<file path="config.mk">
export PLATFORM = ihp-sg13g2
export DESIGN_NAME = inv_mix_columns_iter
export DESIGN_NICKNAME = d
export VERILOG_FILES = /design/src/rtl/aes_gf_pkg.sv /design/src/rtl/inv_mix_column_word.sv /design/src/rtl/inv_mix_columns_iter.sv
export SDC_FILE = /design/constraint.sdc
export NUM_CORES = 1
export LEC_CHECK = 0
export ABC_CLOCK_PERIOD_IN_PS = 6800
export BUFFER_PORTS_ARGS = -buffer_cell sg13g2_buf_1
export CORE_UTILIZATION = 50
export DETAILED_ROUTE_END_ITERATION = 12
export PLACE_DENSITY = 0.73
export SYNTH_ARGS = -nofsm -noshare
export SYNTH_HDL_FRONTEND = slang
export SYNTH_HIERARCHICAL = 1
export SYNTH_SLANG_ARGS = --single-unit
</file>
<file path="constraint.sdc">
create_clock -name clk -period 6.8 [get_ports clk]
set_input_delay 0.68 -clock clk [delete_from_list [all_inputs] [get_ports clk]]
set_output_delay 0.68 -clock clk [all_outputs]
set_load 0.01 [all_outputs]
</file>
<file path="src/rtl/aes_gf_pkg.sv">
// GF(2^8) helpers and the shared FSM state type for the
// iterative AES round stages.
package aes_gf_pkg;

   localparam logic [7:0] AES_POLY = 8'h1B;

   typedef enum logic [1:0] {
      IDLE = 2'd0,
      BUSY = 2'd1,
      DONE = 2'd2
   } iter_state_e;

   function automatic logic [7:0] xtime(input logic [7:0] x);
      return {x[6:0], 1'b0} ^ (x[7] ? AES_POLY : 8'h00);
   endfunction

   function automatic logic [7:0] gmul09(input logic [7:0] x);
      logic [7:0] x8;
      x8 = xtime(xtime(xtime(x)));
      return x8 ^ x;
   endfunction

   function automatic logic [7:0] gmul0b(input logic [7:0] x);
      logic [7:0] x2;
      logic [7:0] x8;
      x2 = xtime(x);
      x8 = xtime(xtime(x2));
      return x8 ^ x2 ^ x;
   endfunction

   function automatic logic [7:0] gmul0d(input logic [7:0] x);
      logic [7:0] x4;
      logic [7:0] x8;
      x4 = xtime(xtime(x));
      x8 = xtime(x4);
      return x8 ^ x4 ^ x;
   endfunction

   function automatic logic [7:0] gmul0e(input logic [7:0] x);
      logic [7:0] x2;
      logic [7:0] x4;
      logic [7:0] x8;
      x2 = xtime(x);
      x4 = xtime(x2);
      x8 = xtime(x4);
      return x8 ^ x4 ^ x2;
   endfunction

endpackage

</file>
<file path="src/rtl/inv_mix_column_word.sv">
// One InvMixColumns column: 32-bit column in, 32-bit column out.
// Byte s0 is the most significant byte of the column.
module inv_mix_column_word
   import aes_gf_pkg::*;
(
   input  logic [31:0] col_i,
   output logic [31:0] col_o
);

   logic [7:0] s0, s1, s2, s3;

   assign s0 = col_i[31:24];
   assign s1 = col_i[23:16];
   assign s2 = col_i[15:8];
   assign s3 = col_i[7:0];

   // Each output row is a fixed rotation of the {0e,0b,0d,09} row.
   always_comb begin
      col_o[31:24] = gmul0e(s0) ^ gmul0b(s1) ^ gmul0d(s2) ^ gmul09(s3);
      col_o[23:16] = gmul09(s0) ^ gmul0e(s1) ^ gmul0b(s2) ^ gmul0d(s3);
      col_o[15:8]  = gmul0d(s0) ^ gmul09(s1) ^ gmul0e(s2) ^ gmul0b(s3);
      col_o[7:0]   = gmul0b(s0) ^ gmul0d(s1) ^ gmul09(s2) ^ gmul0e(s3);
   end

endmodule

</file>
<file path="src/rtl/inv_mix_columns_iter.sv">
// Iterative InvMixColumns: latches a state, transforms
// COLS_PER_CYCLE columns per clock, then holds the result.
module inv_mix_columns_iter
   import aes_gf_pkg::*;
#(
   parameter int COLS_PER_CYCLE = 1
) (
   input  logic         clk,
   input  logic         rst,
   input  logic         in_valid,
   output logic         in_ready,
   input  logic [127:0] in_state,
   output logic         out_valid,
   input  logic         out_ready,
   output logic [127:0] out_state
);

   localparam int C = COLS_PER_CYCLE;

   if (!(C == 1 || C == 2 || C == 4)) begin : g_bad_cols
      $error("COLS_PER_CYCLE must be 1, 2 or 4");
   end

   iter_state_e  state_q, state_d;
   logic [1:0]   col_cnt_q, col_cnt_d;
   logic [127:0] src_q;
   logic [127:0] out_q, out_d;
   logic [2:0]   cnt_sum;

   logic [1:0]   col_idx [C];
   logic [31:0]  col_in  [C];
   logic [31:0]  col_out [C];

   assign in_ready  = (state_q == IDLE) && !rst;
   assign out_valid = (state_q == DONE);
   assign out_state = out_q;

   // Wide enough to see col_cnt + C reach 4 without wrapping.
   assign cnt_sum = {1'b0, col_cnt_q} + 3'(C);

   for (genvar k = 0; k < C; k++) begin : g_col
      assign col_idx[k] = col_cnt_q + 2'(k);
      assign col_in[k]  = src_q[32*(3-int'(col_idx[k])) +: 32];

      inv_mix_column_word u_word (
         .col_i (col_in[k]),
         .col_o (col_out[k])
      );
   end

   // Next-state: accept, walk the columns, then hold until drained.
   always_comb begin
      state_d   = state_q;
      col_cnt_d = col_cnt_q;
      out_d     = out_q;
      unique case (state_q)
         IDLE: begin
            if (in_valid) begin
               state_d   = BUSY;
               col_cnt_d = 2'd0;
            end
         end
         BUSY: begin
            for (int k = 0; k < C; k++) begin
               out_d[32*(3-int'(col_idx[k])) +: 32] = col_out[k];
            end
            if (cnt_sum == 3'd4) begin
               state_d   = DONE;
               col_cnt_d = 2'd0;
            end else begin
               col_cnt_d = cnt_sum[1:0];
            end
         end
         DONE: begin
            if (out_ready) begin
               state_d = IDLE;
            end
         end
         default: begin
            state_d   = IDLE;
            col_cnt_d = 2'd0;
         end
      endcase
   end

   // Control and result registers; reset discards any partial result.
   always_ff @(posedge clk) begin
      if (rst) begin
         state_q   <= IDLE;
         col_cnt_q <= 2'd0;
         out_q     <= '0;
      end else begin
         state_q   <= state_d;
         col_cnt_q <= col_cnt_d;
         out_q     <= out_d;
      end
   end

   // Source state is captured only on the accepting edge.
   always_ff @(posedge clk) begin
      if (rst) begin
         src_q <= '0;
      end else if (in_valid && in_ready) begin
         src_q <= in_state;
      end
   end

endmodule

</file>
==> flow_summary.ini, run 1 <==
[global_routing]
grt_usage_pct = 9.68
antenna_found_initial = 0
grt_pass1_vias = 10400
grt_first_pass_wirelength_microns = 76000
overflow = 0
grt_max_degree = 9

[timing]
finalHoldViolCount = 0
fin_crit_ps = 3410
fmax_mhz = 294
drv_fanout = 0
slew_headroom_pct = 78.7
fin_ws_ps = 3390
finalSetupViolCount = 0
fin_skew_ps = 6.52
finalSetupTns_ps = 0
final-max-slew-violation-count = 0
rsz0062_at_grt = false
finalCritPeriodShare_pct = 50.1
worstMarginPinSlew_ps = 534

[clock_tree]
numCtsBuffers = 42
clockBufferDepth = 3
h-tree-depth = 3
cts_tree = done
clk_pin_slew_ps = 30
post_cts_resized = 0
cts_post_setup_buffers_inserted = 0
cts_hold_buf = 0
clockRootBuffer = buf_8
cts_sinks = 260
clk_latency_ps = 310

[final_layout]
final_util_pct = 61.9
syn_to_final_growth_pct = 22.0
n_antenna_cell = 0
fillers = 2445
final_area_sq_um = 31100
layout.nets = 1867
multi_input_area_sq_um = 11800
seq_area_sq_um = 12700
drive_gt1_share_pct = 3.10

[worst_setup_path]
r2r_slack_ps = 3390
critPathKind = flop to flop
critPathArrivalTime_ps = 3590
slowest_delay_ps = 450
critPathLaunchType = flop
worst-path-max-fanout = 7
required_ps = 6990
critPathMostFrequentCell = xnor2_1
cp_cell_sequence = buf_1 -> buf_1 -> mux4_1 -> xnor2_1 -> xnor2_1 -> xnor2_1 -> xor2_1 -> xnor2_1 -> nor2b_1 -> mux2_1
timing.rr.end = out_state[57]$_SDFFE_PP0P_
r2r-start = col_cnt_q[0]$_SDFFE_PP0P_
setup.worst_path.end_class = flop
reg2reg_depth = 10
slowest_stage = xnor2_1

[die]
rows = 59
tapCellCount = 0
die_w_microns = 261
die_h_microns = 261
ioPinCount = 262
dieArea_sq_um = 68000
core_sq_um = 50200
initial_core_util_pct = 50.8

[synth]
synth_seq_cells = 260
ys_warn_count = 4
yosysSeqAreaShare_pct = 50.0
synth_area_sq_um = 25500
avgSynthCellArea_sq_um = 22.1
synth_cell_types = 24
syn_inst = 1153

[placed_design]
hpwl_microns = 41300
gp_congestion = 0.552
post-place-ws_ps = 3400
dpl_cell_area_sq_um = 29100
portBuffers = 261

[detailed_routing]
dr_total_vias = 9266
metal2Wirelength_microns = 26200
drt-pass1-iter-count = 4
drt-wirelength-per-cell_microns = 29.0
wl_metal4_microns = 602
vias_per_cell = 5.32
wl_metal3_microns = 23700
drt_iter0_markers = 381
ant_nets = 0
routed_wl_microns = 50500
drc_errors = 0

[worst_hold_path]
hp-class = flop to flop
min_path_cells = 1
worstHoldEndpoint = state_q[0]$_SDFFE_PP0P_
hp-start = state_q[1]$_SDFFE_PP0P_

[pwr]
ir_drop_mv = 4.48
total_power_uw = 4800
power.leakage_uw = 1.40
cellPowerDensity_nw_per_um2 = 154

[outcome]
outcome = finished, final reports clean

[job]
drv_cap = 0
placed cells by master (no fill, tap or decap), drive strengths merged:
cell type / n
a21oi: 3
inv: 3
xor2: 27
mux4: 32
nor2b: 290
nor3: 2
nand3b: 3
nor4: 1
nand2b: 2
xnor2: 189
tiehi: 260
nand2: 3
dfrbpq: 260
buf: 406
nand3: 3
o21ai: 1
mux2: 256
layout make-up:
class	instances	share of cell area, %
Inverter	2	0.0758
Clock buffer	49	6.52
Tie cell	260	6.07
Multi-Input combinational cell	812	38.0
Clock inverter	1	0.0350
Timing Repair Buffer	357	8.33
Sequential cell	260	41.0
layer usage:
layer,vias up,global-route usage [%],part of all wire [%]
Metal5,-,0,0
Metal4,0,0,1.2
Metal3,90,16.3,47
Metal2,4194,23.1,52
Metal1,4982,-,-
worst max-delay path, delay by kind of cell (launching register included):
family / cells / cell delay (ps)
buffers and inverters: 2 / 660
AND/OR/NAND/NOR: 1 / 270
flip-flops: 1 / 320
XOR/XNOR: 5 / 1480
multiplexers: 2 / 550
cell usage after synthesis:
cell / number / area share, %
inv_8: 1 / 0.071
xor2_1: 27 / 1.5
buf_8: 6 / 0.56
dfrbpq_1: 260 / 50
buf_2: 13 / 0.46
inv_1: 1 / 0.021
nor2b_2: 1 / 0.050
a21oi_1: 3 / 0.11
nor4_2: 1 / 0.085
tiehi: 1 / 0.028
buf_16: 1 / 0.18
nand2b_1: 2 / 0.071
mux4_1: 32 / 4.8
buf_4: 25 / 1.4
xnor2_1: 189 / 11
nand2_1: 3 / 0.085
buf_1: 33 / 0.94
nor3_1: 1 / 0.036
nand3_1: 3 / 0.11
nor2b_1: 289 / 10
nor3_2: 1 / 0.064
mux2_1: 256 / 18
nand3b_1: 3 / 0.15
o21ai_1: 1 / 0.036
power by group:
group	switching, uW	internal, uW
Sequential	51.8	2260
Combinational	533	541
Clock	462	949
Total	1050	3750
kinds of logic (layout without fill, tap and decap cells):
logic type             after synthesis  count (layout)  synth area share [%]
multiplexers                       288             288                  23.0
buffers and inverters               80             409                  3.65
XOR/XNOR                           216             216                  12.3
AND/OR/NAND/NOR                    304             304                  10.9
other                                1             260                0.0285
flip-flops                         260             260                  50.0
AO/OA/AOI/OAI                        4               4                 0.142
through the flow:
step | std cells | hold WS, ps
detailed placement | 1691 | 361
finish | 1741 | 367
global route | 1741 | 394
global placement | 1691 | 356
floorplan | 1412 | 327
CTS | 1741 | 369
sequential cells by signal (all words and copies together) (netlist names):
register	count
src_q	128
col_cnt_q	2
state_q	2
out_state	128
worst max path at each step:
stage                               from                           to  slack (ps)
6_report       col_cnt_q[0]$_SDFFE_PP0P_   out_state[57]$_SDFFE_PP0P_        3390
3_3_place_gp   col_cnt_q[0]$_SDFFE_PP0P_   out_state[57]$_SDFFE_PP0P_        3420
2_1_floorplan  col_cnt_q[0]$_SDFFE_PP0P_  out_state[121]$_SDFFE_PP0P_        4570
3_5_place_dp   col_cnt_q[0]$_SDFFE_PP0P_   out_state[57]$_SDFFE_PP0P_        3400
5_1_grt        col_cnt_q[0]$_SDFFE_PP0P_   out_state[57]$_SDFFE_PP0P_        3180
4_1_cts        col_cnt_q[0]$_SDFFE_PP0P_   out_state[25]$_SDFFE_PP0P_        3390
No activity file was read; power rests on OpenSTA's default activity.
==> run 2: changes to the inputs <==
--- a/config.mk
+++ b/config.mk
@@ -5,7 +5,7 @@
 export SDC_FILE = /design/constraint.sdc
 export NUM_CORES = 1
 export LEC_CHECK = 0
-export ABC_CLOCK_PERIOD_IN_PS = 6800
+export ABC_CLOCK_PERIOD_IN_PS = 3300
 export BUFFER_PORTS_ARGS = -buffer_cell sg13g2_buf_1
 export CORE_UTILIZATION = 50
 export DETAILED_ROUTE_END_ITERATION = 12
==> constraint.sdc (replaced) <==
create_clock -name clk -period 3.3 [get_ports clk]
set_input_delay 0.33 -clock clk [delete_from_list [all_inputs] [get_ports clk]]
set_output_delay 0.33 -clock clk [all_outputs]
set_load 0.01 [all_outputs]
==> run 2 against run 1 <==
  * Cell count up 0.46%
  * Sequential power up 110%
  * Register-to-register slack worse by 2900 ps
  * Fmax up 21%
  * Combinational power up 110%
  * Cell area up 0.22%
  * Largest power group unchanged
==> flow_summary.ini, run 2 (synthesized netlist as in run 1, its figures left out) <==
[placed_design]
hpwl_microns = 42000
dpl.cell_count = 1699
portBuffers = 261
gp_congestion = 0.551

[detailed_routing]
ant_nets = 0
routed_wl_microns = 51400
dr_total_vias = 9219
drt_iter0_markers = 377
drt-pass1-iter-count = 4
drt-wirelength-per-cell_microns = 29.4
vias_per_cell = 5.27
drc_errors = 0

[clock_tree]
cts_tree = done
clockBufferDepth = 3
numCtsBuffers = 42
h-tree-depth = 3
clockRootBuffer = buf_8
clk_pin_slew_ps = 30
post_cts_resized = 0
cts_sinks = 260
cts_post_setup_buffers_inserted = 0
cts_hold_buf = 0
clk_latency_ps = 310

[final_layout]
syn_to_final_growth_pct = 22.2
layout_commonest_cell = buf_1
layout_common_cells = buf_1 (359), nor2b_1 (289), dfrbpq_1 (260), tiehi (260), mux2_1 (256)
fillers = 2438
n_antenna_cell = 0
layout.nets = 1875
drive_gt1_share_pct = 3.43
final_cells = 1749

[die]
initial_core_util_pct = 50.8
ioPinCount = 262
core_sq_um = 50200
dieArea_sq_um = 68000
rows = 59
die_w_microns = 261
tapCellCount = 0
die_h_microns = 261

[timing]
fmax_mhz = 354
finalSetupViolCount = 0
final-max-slew-violation-count = 0
finalSetupTns_ps = 0
finalCritPeriodShare_pct = 85.7
rsz0062_at_grt = false
worstMarginPinSlew_ps = 532
fin_skew_ps = 8.54
finalHoldViolCount = 0
fin_crit_ps = 2830
slew_headroom_pct = 78.8
drv_fanout = 0

[pwr]
power.leakage_uw = 1.39
ir_drop_mv = 13.3
cellPowerDensity_nw_per_um2 = 319

[global_routing]
grt_pass1_vias = 10400
grt_usage_pct = 9.91
antenna_found_initial = 0
grt_first_pass_wirelength_microns = 77400
grt_max_degree = 9
overflow = 0

[outcome]
outcome = finished, final reports clean

[job]
drv_cap = 0

[worst_hold_path]
worstHoldEndpoint = src_q[96]$_SDFFE_PP0P_
hp-class = input port to flop
hp-start = in_state[96]
min_path_cells = 2

[worst_setup_path]
setup.worst_path.end_class = flop
required_ps = 3480
critPathArrivalTime_ps = 3010
r2r_slack_ps = 470
critPathKind = flop to flop
worst-path-max-fanout = 8
timing.rr.end = out_state[19]$_SDFFE_PP0P_
critPathLaunchType = flop
r2r-start = col_cnt_q[0]$_SDFFE_PP0P_
reg2reg_depth = 10
[run 2: metal layers]
layer,track usage (%),vias up,routed length (microns)
Metal3,16.7,70,24000
Metal2,23.7,4134,26800
Metal5,0,-,0
Metal1,-,5015,-
Metal4,0.00634,0,627
[run 2: metrics by stage]
stage	utilization (%)	instance area, sq um	setup WS [ps]	hold WS [ps]	power, uW
after floorplan	-	27400	1070	327	6440
after global placement	58.0	29100	549	349	7030
after detailed placement	58.0	29100	520	350	7060
after CTS	62.1	31200	489	180	9980
after global routing	62.1	31200	343	166	10300
final	62.1	31200	473	207	9940
[run 2: final cells by class]
class	count	area (sq um)	share of cell area, %
Clock inverter	1	10.9	0.0349
Inverter	2	23.6	0.0757
Clock buffer	49	2030	6.50
Multi-Input combinational cell	812	11800	37.9
Sequential cell	260	12700	40.9
Timing Repair Buffer	365	2660	8.53
Tie cell	260	1890	6.05
[run 2: where the power goes]
group	internal [uW]	switching (uW)
Clock	1960	964
Sequential	4660	107
Combinational	1120	1130
Total	7730	2200
[run 2: worst max path at each step]
stage / cells past startpoint / slack (ps) / endpoint / start
floorplan: 10 / 1070 / out_state[121]$_SDFFE_PP0P_ / col_cnt_q[0]$_SDFFE_PP0P_
global placement: 10 / 550 / out_state[115]$_SDFFE_PP0P_ / col_cnt_q[0]$_SDFFE_PP0P_
detailed placement: 10 / 520 / out_state[115]$_SDFFE_PP0P_ / col_cnt_q[0]$_SDFFE_PP0P_
CTS: 10 / 490 / out_state[115]$_SDFFE_PP0P_ / col_cnt_q[0]$_SDFFE_PP0P_
global route: 10 / 340 / out_state[19]$_SDFFE_PP0P_ / col_cnt_q[0]$_SDFFE_PP0P_
finish: 10 / 470 / out_state[19]$_SDFFE_PP0P_ / col_cnt_q[0]$_SDFFE_PP0P_
[run 2: critical path, cell delays in order, from the launching register on]
cell and delay, ps:
dfrbpq_1 340, buf_2 280, buf_1 210, mux4_1 360
xnor2_1 370, xnor2_1 190, xnor2_1 200, xnor2_1 230
xnor2_1 140, nor2b_1 230, mux2_1 150
